File: src/rtl/debouncer_bank.sv
// N-channel debouncer: 2-FF sync, shared sample tick, STABLE_CNT agreeing ticks to flip state.
// Latency 2+(STABLE_CNT-1)*DIV+1 .. 2+STABLE_CNT*DIV+1 clk from pin edge; no backpressure, pulses are fire-and-forget.
module debouncer_bank #(
    parameter int N          = 4,
    parameter int DIV        = 65536,
    parameter int STABLE_CNT = 4,
    parameter int ACTIVE_LOW = 1
) (
    input  logic         clk,
    input  logic         rst,
    input  logic [N-1:0] pb_raw,
    output logic [N-1:0] pb_state,
    output logic [N-1:0] pb_down,
    output logic [N-1:0] pb_up,
    output logic         any_evt
);

    localparam int PW = (DIV > 1) ? $clog2(DIV) : 1;
    localparam int CW = $clog2(STABLE_CNT + 1);
    localparam logic [PW-1:0] PRESC_MAX = PW'(DIV - 1);
    localparam logic [CW-1:0] CNT_MAX   = CW'(STABLE_CNT - 1);

    logic [N-1:0]  w_act;
    logic          w_tick;
    logic [PW-1:0] r_presc;
    logic [N-1:0]  r_sync1;
    logic [N-1:0]  r_sync2;
    logic [CW-1:0] r_cnt [N];

    // Normalise polarity before the synchroniser so reset value 0 means "released".
    assign w_act   = (ACTIVE_LOW != 0) ? ~pb_raw : pb_raw;
    assign w_tick  = (r_presc == PRESC_MAX);
    assign any_evt = |{pb_down, pb_up};

    always_ff @(posedge clk) begin
        if (rst) begin
            r_presc  <= '0;
            r_sync1  <= '0;
            r_sync2  <= '0;
            pb_state <= '0;
            pb_down  <= '0;
            pb_up    <= '0;
            for (int i = 0; i < N; i++) begin
                r_cnt[i] <= '0;
            end
        end else begin
            r_presc <= w_tick ? '0 : r_presc + PW'(1);
            r_sync1 <= w_act;
            r_sync2 <= r_sync1;
            pb_down <= '0;
            pb_up   <= '0;
            if (w_tick) begin
                for (int i = 0; i < N; i++) begin
                    if (r_sync2[i] == pb_state[i]) begin
                        r_cnt[i] <= '0;
                    end else if (r_cnt[i] == CNT_MAX) begin
                        // Final agreeing sample: commit the new level and emit its edge pulse.
                        r_cnt[i]    <= '0;
                        pb_state[i] <= r_sync2[i];
                        pb_down[i]  <= r_sync2[i];
                        pb_up[i]    <= ~r_sync2[i];
                    end else begin
                        r_cnt[i] <= r_cnt[i] + CW'(1);
                    end
                end
            end
        end
    end

endmodule

File: config.mk
export PLATFORM = asap7
export DESIGN_NAME = debouncer_bank
export DESIGN_NICKNAME = d
export VERILOG_FILES = /design/src/rtl/debouncer_bank.sv
export SDC_FILE = /design/constraint.sdc
export NUM_CORES = 1
export LEC_CHECK = 0
export BUFFER_PORTS_ARGS = -buffer_cell BUFx2_ASAP7_75t_R
export CELL_PAD_IN_SITES_DETAIL_PLACEMENT = 0
export CELL_PAD_IN_SITES_GLOBAL_PLACEMENT = 1
export CORE_MARGIN = 1
export CORE_UTILIZATION = 35
export CORNER = TC
export CTS_CLUSTER_SIZE = 8
export DETAILED_ROUTE_END_ITERATION = 8
export PLACE_DENSITY = 0.72
export SLEW_MARGIN = 20
export SYNTH_ARGS = -nofsm -noshare
export SYNTH_HDL_FRONTEND = slang
export SYNTH_SLANG_ARGS = --single-unit
File: constraint.sdc
# times in ps, capacitances in fF
create_clock -name clk -period 460 [get_ports clk]
set_input_delay 69 -clock clk [delete_from_list [all_inputs] [get_ports clk]]
set_output_delay 69 -clock clk [all_outputs]
set_load 2 [all_outputs]
## Word level (Yosys, flattened, before mapping)

Memory sizes are Yosys's and may differ from the RTL's.
Cells that the tools add are included.

| cells by class | value |
|---|---|
| equal/unequal tests | 9 |
| reduce and logical (&&, ||, !) cells | 10 |
| bitwise operators | 26 |
| add/sub/neg operators | 5 |
| multiplexer cells | 70 |

Operators by type and width:

| kind | number |
|---|---|
| $mux 1 | 58 |
| $mux 3 | 12 |
| $add 16x1->16 const B | 1 |
| $eq 16x16->1 const B | 1 |
| $reduce_or 4->1 | 4 |
| $not 1->1 | 13 |
| $add 3x1->3 const B | 4 |
| $eq 3x2->1 const B | 4 |
| $or 1x1->1 | 12 |
| $reduce_and 3->1 | 4 |
| $reduce_or 8->1 | 1 |
| $eq 1x1->1 | 4 |
| $not 4->4 | 1 |
| $reduce_or 2->1 | 1 |

| word-level totals | value |
|---|---|
| output and inout bits | 13 |
| bits in registers | 36 |
| memory bits (writable) | 12 |
| memories | 1 |

Memory list:

| memory | words | width | read ports | clocked after memory_dff | write ports | RTL line | text |
|---|---|---|---|---|---|---|---|
| r_cnt | 4 | 3 | 4 | 0 | 4 | 28 | `logic [CW-1:0] r_cnt [N];` |

## Longest topological paths before layout

Gate-level depths: netlist (run 1).

| depth | value |
|---|---|
| depth after elaboration | 8 |
| mapped depth | 6 |

## Worst setup path after synthesis (run 1)

No wires, ideal clock.

| timing | value |
|---|---|
| path kind | register to register |
| start point | reg r_presc[0] |
| end point | reg pb_state[2] |
| arrival time | 264.8 ps |
| cell stages (with the launch flop) | 7 |
| slack | 188.4 ps |
| path buffers | 2 |
| setup time | 6.8 ps |
| clock period less this slack | 271.6 ps |
| cell sequence | DFFHQNx1 OR4x1 BUFx6f OR3x2 BUFx6f OR4x1 OA211x2 |

| between the ends | value |
|---|---|
| cells in the longest elaborated chain, start to end | 2 |

RTL lines:

| element | RTL line | text |
|---|---|---|
| start, declared | 25 | `logic [PW-1:0] r_presc;` |
| start signal, assigned | 47 | `r_presc <= w_tick ? '0 : r_presc + PW'(1);` |
| $eq 16x16->1 | 32 | `assign w_tick = (r_presc == PRESC_MAX);` |
| $reduce_and 3->1 (no source line) | -- |  |
| end signal, assigned by index | 59 | `pb_state[i] <= r_sync2[i];` |
| end, declared | 12 | `output logic [N-1:0] pb_state,` |

No other way between the ends.
A chain may end at the register's enable or synchronous reset.

## Final worst setup path (run 1)

| timing | value |
|---|---|
| start point | reg r_presc[0] |
| end point | reg pb_down[1] |

| between the ends | value |
|---|---|
| cells in the longest elaborated chain, start to end | 3 |

RTL lines:

| element | RTL line | text |
|---|---|---|
| $eq 16x16->1 | 32 |  |
| $not 1->1 (no source line) | -- |  |
| $reduce_or 4->1 (no source line) | -- |  |
| end signal, assigned by index | 60 | `pb_down[i] <= r_sync2[i];` |
| end, declared | 13 | `output logic [N-1:0] pb_down,` |

No other way between the ends.

==> qor.yml, run 1 <==
finalPower_uw: 184
drt_iter0_drc: 32
syn_nets: 209
insertion_delay_ps: 57
crit_buf_inv: 0
ys.flop_type: "DFFHQNx1"
ys_types: 26
cts_buffers: 5
syn_inst: 203
gp_congestion: 0.552
p_seq_share_pct: 68.0
rows: 33
wl_per_cell_um: 1.58
rsz0062_at_grt: "false"
p_int_uw: 140
max_slew_margin_pct: 68.8
critical_path_arrival_ps: 380
grt_usage_pct: 4.87
syn2layout_area_growth_pct: 10.4
async_reset_ff_share_pct: 0
worstPathCellList: "OR4x1 > NOR3x1 > AND3x1 > AND4x1"
m2_usage_pct: 11.1
post-cts-setup-buffers: 0
coreArea_um2: 80.4
r2r_slack_ps: 124
finalHoldViolations: 0
hpwl_um: 316
drive_gt1_share_pct: 29.1
top_usage_layer: "M2"
grt_pass1_vias: 1663
leakage_nw: 26.7
cts.sinks: 48
pwr-share-clk_pct: 28.2
finClkSkew_ps: 6.38
end_kind: "flop"
m3_usage_pct: 9.26
hold-worst-slack_ps: 14.3
cp_max_fo: 16
sw_frac_of_total_pct: 23.9
start_util_pct: 36.0
cts_tree: "done"
startpoint_type: "flop"
min_path_type: "input port to flop"
cts-root-buf: "BUFx2"
cts_resized: 0
die-area_um2: 123
htreeDepth: 2
max_stage_delay_ps: 75
grt_start_max_net_pins: 20
required_ps: 504
cts_buffer_depth: 2
use_m4_pct: 1.61
power.switching_uw: 44.0
worst_pin_slew_ps: 99.9
synth-seq-cells: 48
powerDensity_nw_per_um2: 5760
crit_type: "flop to flop"
ant_nets: 0
fin_cells: 286
crit_slowest_cell: "AND3x1"
firstDrtPassIters: 3
ys_warn_count: 1
dp_cells: 279
period_minus_slack_ps: 336
ir_worst_vdd_mv: 1.26
die_height_um: 11.1
outcome: "finished, final reports clean"
overflow: 0
yosys.area.top_type: "DFFHQNx1"
grt_pass1_wl_um: 775
utilization_pct: 39.8
drc_errors: 0
clk_pin_slew_ps: 44
vias_per_cell: 6.21
timing.fmax_ghz: 2.98
drv_cap: 0
dr_total_vias: 1775
io_buffers: 18
finalWirelength_um: 453
slew_viol_final: 0
setup_tns_ps: 0
io_pins: 19
yosys-top-cells-area: "DFFHQNx1 48%, AND3x1 5.1%, INVx1 4.5%"
ys_seq_area_share_pct: 48.3
synth.most_common_cell: "DFFHQNx1"
synth_common_cells: "48 x DFFHQNx1, 30 x INVx1, 17 x AND3x1, 10 x OA211x2, 9 x AND4x1"
fin_crit_sh_pct: 73.0
netlist_area_um2: 29.0
n_antenna_cell: 0
setup_viol: 0
cts.hold.buffers_added: 0
die_w_um: 11.1
combPwrFrac_pct: 3.7
synth_top_area_share_pct: 48.3
cp_top_family: "simple AND/OR/NAND/NOR gates"
synth.avg_cell_area_um2: 0.143
nets: 226
## power by group through the flow
stage               Combinational (mW)  Sequential [mW]  Clock [mW]
finish                         0.00687            0.125      0.0520
global route                   0.00728            0.125      0.0567
CTS                            0.00691            0.125      0.0533
detailed placement             0.00691            0.131           0
global placement               0.00692            0.131           0
floorplan                      0.00575            0.131           0
## flip-flops by register name, indices dropped and copies added (netlist names)
| signal | flops |
|---|---|
| r_sync1 | 4 |
| r_cnt | 12 |
| pb_state | 4 |
| pb_down | 4 |
| pb_up | 4 |
| r_presc | 16 |
| r_sync2 | 4 |
## worst register-to-register path: stages (launching register included)
cell and delay [ps]:
DFFHQNx1 75, OR4x1 72, NOR3x1 60, AND3x1 76, AND4x1 40
## cell families after synthesis
logic type,synth area share (%)
simple gates,24.1
compound gates,16.4
xor+xnor,3.88
buf+inv,7.35
flops,48.3
## metrics by stage
stage / instance area (µm²) / setup WS [ps]
finish: 32.0 / 124
global route: 32.0 / 110
CTS: 32.0 / 123
detailed placement: 31.5 / 126
global placement: 31.5 / 133
floorplan: 29.0 / 188
## metal layers
layer	vias to the layer above	wire length, µm
M1	741	-
M2	947	203
M3	69	208
M4	18	25
M5	0	16
M6	0	0
M7	-	0
## path summary, 6_finish.rpt
check | cells past startpoint | start | endpoint
min reg2reg | 1 | r_sync1[2] | r_sync2[2]
max | 4 | r_presc[0] | pb_down[1]
min | 2 | pb_raw[1] | r_sync1[1]
max reg2reg | 4 | r_presc[0] | pb_down[1]
## area by class of cell
cell class / instances / area (µm²)
clock inverters: 2 / 0.146
clock buffers: 5 / 0.365
repair buffers: 19 / 1.40
inverters: 30 / 1.31
fillers: 379 / 48.4
multi-input cells: 116 / 12.8
well taps: 66 / 1.92
flip-flops and latches: 48 / 14.0
## placed cells by master (no fill, tap or decap), drive strengths merged, types with 5 or more instances in the layout
master and n:
AO22 8, AND5 5, OA21 5, NOR2 8
OAI21 7, BUF 24, AND3 17, OR3 9
INV 32, XOR2 6, OR4 9, AND2 8
DFFHQN 48, OA211 10, AND4 9
Note: power is estimated with default switching activity, not from simulation.
==> inputs of run 2 (changes only) <==
clock period = 340 ps   (was 460 ps; I/O delays follow)
==> qor.yml, run 2 (synthesized netlist as in run 1, its figures left out) <==
finalHoldViolations: 0  # unchanged
r2r_end: "r_cnt[1][0]"
highest_layer: "M5"
rows: 33  # unchanged
insertion_delay_ps: 58  # about the same
firstDrtPassIters: 3  # unchanged
crit_type: "flop to flop"
wirelength_m2_um: 200  # -1.5%
crit_buf_inv: 0  # unchanged
rsz0062_at_grt: "false"
min_path_type: "input port to flop"
drv_cap: 0  # unchanged
wl_m3_um: 212  # +1.9%
worstPathCellList: "OR4x2 > OR3x2 > OA21x2 > AO22x1"
gp_congestion: 0.534  # -3.2%
htreeDepth: 2  # unchanged
drc_errors: 0  # unchanged
finClkSkew_ps: 6.83  # +0.452 ps
cp_max_fo: 14  # -2
required_ps: 396  # -108 ps
startpoint_type: "flop"
cp_top_family: "simple AND/OR/NAND/NOR gates"
clk_pin_slew_ps: 47  # +3 ps
grt_usage_pct: 4.83  # -0.047 points
cp-startpoint: "r_presc[5]"
cp-endpoint: "r_cnt[1][0]"
powerDensity_nw_per_um2: 7940  # +38%
r2r_cells: 4  # unchanged
largest_register: "r_presc"
cts_buffer_depth: 2  # unchanged
die_w_um: 11.1  # unchanged
start_util_pct: 36.0  # unchanged
dr_total_vias: 1781  # +0.34%
cts-root-buf: "BUFx2"
nets: 233  # +3.1%
die_height_um: 11.1  # unchanged
fin_cells: 294  # +2.8%
overflow: 0  # unchanged
coreArea_um2: 80.4  # unchanged
syn2layout_area_growth_pct: 12.8
ir_worst_vdd_mv: 2.43  # +92%
dp_cells: 282  # +1.1%
r2r_slack_ps: 58  # -66 ps
final_common_cell: "DFFHQNx1"
max_stage_delay_ps: 72  # -3 ps
io_pins: 19  # unchanged
reg2reg_from: "r_presc[5]"
cts_tree: "done"
largest_reg_flops: 16  # unchanged
slew_viol_final: 0  # unchanged
grt_pass1_wl_um: 767  # -1.0%
dr_wl_m4_um: 31  # +24%
critical_path_arrival_ps: 338  # -42 ps
cts.sinks: 48  # unchanged
leakage_nw: 27.8  # +4.0%
worst_pin_slew_ps: 105  # +4.78 ps
top_regs: "r_presc: 16 flops, r_cnt: 12 flops"
setup_tns_ps: 0  # unchanged
max_slew_margin_pct: 67.3  # -1.5 points
end_kind: "flop"
wl_per_cell_um: 1.56  # -1.6%
final_cell_mix: "48 x DFFHQNx1, 30 x INVx1, 27 x BUFx2, 17 x AND3x1, 10 x OA211x2"
fill_cells: 387  # +2.1%
io_buffers: 18  # unchanged
ant_nets: 0  # unchanged
fin_crit_sh_pct: 82.8  # +9.9 points
cts_buffers: 5  # unchanged
vias_per_cell: 6.06  # -2.4%
drive_gt1_share_pct: 31.6  # +2.5 points
outcome: "finished, final reports clean"
setup_viol: 0  # unchanged
grt_start_max_net_pins: 20  # unchanged
period_minus_slack_ps: 282  # -54.0 ps
grt_pass1_vias: 1690  # +1.6%
drt_iter0_drc: 58  # +81%
timing.fmax_ghz: 3.55  # +19%
finalWirelength_um: 458  # +1.1%
cp.depth: 4  # unchanged
die-area_um2: 123  # unchanged
cts_resized: 0  # unchanged
crit_slowest_cell: "DFFHQNx1"
hpwl_um: 318  # +0.66%
n_antenna_cell: 0  # unchanged
==> run 2: cell count changes in the layout (fill, tap and decap cells not counted) <==
cell,previous run,this run
INVx3,2,1
BUFx3,1,4
BUFx4f,0,1
BUFx2,23,27
INVx5,0,1
==> run 2: worst min-delay path by stage <==
stage / from / to / cells past startpoint
2_1_floorplan: pb_raw[0] / r_sync1[0] / 1
3_3_place_gp: r_sync1[2] / r_sync2[2] / 1
3_5_place_dp: r_sync1[3] / r_sync2[3] / 1
4_1_cts: pb_raw[2] / r_sync1[2] / 3
5_1_grt: pb_raw[1] / r_sync1[1] / 3
6_report: pb_raw[2] / r_sync1[2] / 3
==> run 2: metal layers <==
layer | GRT usage [%] | vias to the layer above
M5 | 1.37 | 0
M2 | 11.4 | 929
M6 | 0 | 0
M4 | 1.48 | 15
M1 | - | 756
M7 | 0 | -
M3 | 9.24 | 81
==> run 2: cell type report <==
type                    instances  area [µm²]  area share, %
multi-input cells             116        12.8           39.3
flip-flops and latches         48        14.0           42.8
inverters                      30        1.31           4.02
clock inverters                 2       0.175          0.535
repair buffers                 26        1.95           5.98
well taps                      66        1.92           5.89
clock buffers                   6       0.481           1.47
==> run 2: where the power goes <==
group	total, mW	switching (mW)	internal [mW]	leakage [nW]
clock network	0.0801	0.0564	0.0237	0.682
logic	0.0100	0.00501	0.00502	16.6
registers	0.169	0.00194	0.167	10.6
==> run 2: tightest hold or removal path: cells and delay by family <==
kind | cells | cell delay (ps)
buf+inv | 2 | 29
simple gates | 1 | 9
==> run 2: through the flow <==
stage                     hold WS, ps  instance area, µm²  setup slack [ps]  util, %  total power [mW]
after floorplan                  48.4                29.0              68.4        -             0.185
after global placement           49.0                31.7              63.7     39.5             0.186
after detailed placement         49.6                31.7              62.3     39.5             0.186
after CTS                        8.65                32.7              57.4     40.7             0.261
after global routing             6.27                32.7              49.5     40.7             0.266
final                            10.1                32.7              58.3     40.7             0.259
==> run 2: what timing repair did <==
action,CTS,global route
hold buffers,4,0
hold endpoints to repair,4,0
setup buffers,0,0
==> inputs of run 3 (changes only) <==
ABC_AREA = 1   (was unset)
PLACE_DENSITY = 0.74   (was 0.72)
clock period = 230 ps   (was 340 ps; I/O delays follow)
==> qor.yml, run 3 <==
ys_seq_area_share_pct: 41.3  # -7.0 points
r2r_cells: 8  # +4
worstPathCellList: "NOR2x1 > NAND2x1 > NOR2x2 > NAND2x2 > AND2x4 > BUFx3 > NAND2x1 > OAI21x1"
grt_usage_pct: 4.55  # -0.28 points
powerDensity_nw_per_um2: 10200  # +28%
die_w_um: 11.8  # +6.7%
synth.avg_cell_area_um2: 0.131  # -8.0%
io_pins: 19  # unchanged
ys.flop_type: "DFFHQNx1"
finalWirelength_um: 473  # +3.3%
outcome: "finished, violations left"
utilization_pct: 45.0  # +4.3 points
startpoint_type: "flop"
setup_tns_ps: -58.5  # -58.5 ps
vias_per_cell: 5.01  # -17%
worstHoldStart: "pb_raw[0]"
finClkSkew_ps: 6.05  # -0.782 ps
timing.fmax_ghz: 4.26  # +20%
end_kind: "flop"
fin_cells: 398  # +35%
drive_gt1_share_pct: 36.5  # +4.9 points
overflow: 0  # unchanged
required_ps: 274  # -123 ps
crit_top_cell: "NAND2x1"
hpwl_um: 378  # +19%
r2r_end: "r_cnt[0][0]"
slew_viol_final: 0  # unchanged
insertion_delay_ps: 58  # about the same
yosys-top-cells-area: "DFFHQNx1 41%, NOR2x1 11%, NAND2x1 9.8%"
grt_pass1_vias: 2004  # +19%
wl_per_cell_um: 1.19  # -24%
critical_path_arrival_ps: 278  # -60 ps
n_antenna_cell: 0  # unchanged
multi_input_area_um2: 17.6  # +37%
r2r_slack_ps: -5  # -63 ps
drv_cap: 0  # unchanged
final_area_um2: 42.7  # +31%
ir_worst_vdd_mv: 5.17  # +110%
drt_iter0_drc: 25  # -57%
dp_cells: 374  # +33%
worst_pin_slew_ps: 52.2  # -52.5 ps
syn_nets: 264  # +26%
violations: "setup timing"
netlist_area_um2: 33.9  # +17%
syn_inst: 258  # +27%
ys_warn_count: 1  # unchanged
io_buffers: 18  # unchanged
synth.most_common_cell: "DFFHQNx1"
crit_type: "flop to flop"
rows: 36  # +9.1%
whs_endpoint: "r_sync1[0]"
grt_pass1_wl_um: 821  # +7.0%
max_slew_margin_pct: 83.7  # +16 points
clk_pin_slew_ps: 48  # about the same
rsz0062_at_grt: "true"
largest_reg_flops: 16  # unchanged
firstDrtPassIters: 2  # -1
ant_nets: 0  # unchanged
start_util_pct: 35.7  # -0.39 points
min_path_type: "input port to flop"
fill_cells: 471  # +22%
finalHoldViolations: 0  # unchanged
die_height_um: 11.8  # +6.7%
fin_ws_ps: -4.63  # -63.0 ps
cts_tree: "done"
gp_congestion: 0.524  # -2.0%
ys_types: 25  # -3.8%
dr_total_vias: 1994  # +12%
nets: 331  # +42%
cts_buffers: 5  # unchanged
setup_viol: 21  # +21
async_reset_ff_share_pct: 0  # unchanged
cts_buffer_depth: 2  # unchanged
max_stage_delay_ps: 67  # -6 ps
place_area_um2: 39.6  # +25%
cp_max_fo: 8  # -6
syn2layout_area_growth_pct: 26.2
worst_hold_path.num_cells: 4  # +1
leakage_nw: 42.3  # +52%
drc_errors: 0  # unchanged
reg2reg_from: "r_presc[5]"
largest_register: "r_presc"
coreArea_um2: 95.0  # +18%
period_minus_slack_ps: 235  # -47.0 ps
top_regs: "r_presc: 16 flops, r_cnt: 12 flops"
final_cell_mix: "48 x DFFHQNx1, 45 x INVx1, 43 x NOR2x1, 32 x BUFx3, 31 x BUFx2"
synth-seq-cells: 48  # unchanged
htreeDepth: 2  # unchanged
grt_start_max_net_pins: 17  # -15%
yosys.area.top_type: "DFFHQNx1"
seq_area_um2: 14.0  # unchanged
cts.sinks: 48  # unchanged
cts-root-buf: "BUFx2"
crit_slowest_cell: "DFFHQNx1"
fin_crit_sh_pct: 102  # +19 points
hold-worst-slack_ps: 8.37  # -1.72 ps
die-area_um2: 140  # +14%
synth_common_cells: "48 x DFFHQNx1, 46 x INVx1, 44 x NOR2x1, 38 x NAND2x1, 19 x OAI21x1"
final_common_cell: "DFFHQNx1"
synth_top_area_share_pct: 41.3  # -7.0 points
[run 3: how the worst max path moves through the flow]
stage / start / to / cells after the start
floorplan: r_presc[0] / r_presc[13] / 7
global placement: r_presc[10] / pb_down[0] / 9
detailed placement: r_presc[10] / pb_down[0] / 9
CTS: r_presc[10] / r_cnt[2][2] / 8
global route: r_presc[2] / pb_state[2] / 9
finish: r_presc[5] / r_cnt[0][0] / 8
[run 3: area by class of cell]
| type | count | area share [%] |
|---|---|---|
| repair buffers | 65 | 13.9 |
| inverters | 47 | 4.88 |
| clock inverters | 2 | 0.443 |
| clock buffers | 6 | 1.88 |
| multi-input cells | 158 | 41.2 |
| well taps | 72 | 4.91 |
| flip-flops and latches | 48 | 32.7 |
[run 3: kinds of logic after synthesis]
group | synth area share, %
buf+inv | 8.18
flops | 41.3
compound gates | 10.4
simple gates | 33.9
xor+xnor | 6.16
[run 3: repair_timing]
action | 4_1_cts | 5_1_grt
gates resized for setup | 4 | 13
hold buffers | 9 | 0
hold endpoints to repair | 5 | 0
pin swaps | 4 | 13
endpoints found under the setup margin | 28 | 31
setup buffers | 4 | 3
[run 3: metrics by stage]
step | worst slack (ps) | power (mW)
CTS | -5.48 | 0.436
finish | -4.63 | 0.434
detailed placement | -5.03 | 0.284
global placement | -6.02 | 0.284
global route | -13.1 | 0.445
floorplan | -24.5 | 0.278
[run 3: worst max-delay path: cells and delay by family (launching register included)]
| family | cells | cell delay (ps) |
|---|---|---|
| AOI/OAI and AO/OA | 1 | 9 |
| buffers and inverters | 1 | 26 |
| DFF | 1 | 67 |
| and+or+nand+nor | 6 | 118 |
[run 3: routing by layer]
layer  wire [µm]  share of wire, %  vias to the layer above  track usage, %
M6             0                 0                        0               0
M5            15               3.2                        0            1.48
M1             -                 -                      909               -
M3           241                51                       39            9.36
M2           196                41                     1030            9.68
M7             0                 0                        -               0
M4            20               4.2                       16            1.63
[run 3: where the power goes]
group	leakage [nW]	internal, mW	switching (mW)
sequential	10.6	0.247	0.00246
combinational	30.5	0.0140	0.0140
clock	1.29	0.0704	0.0859
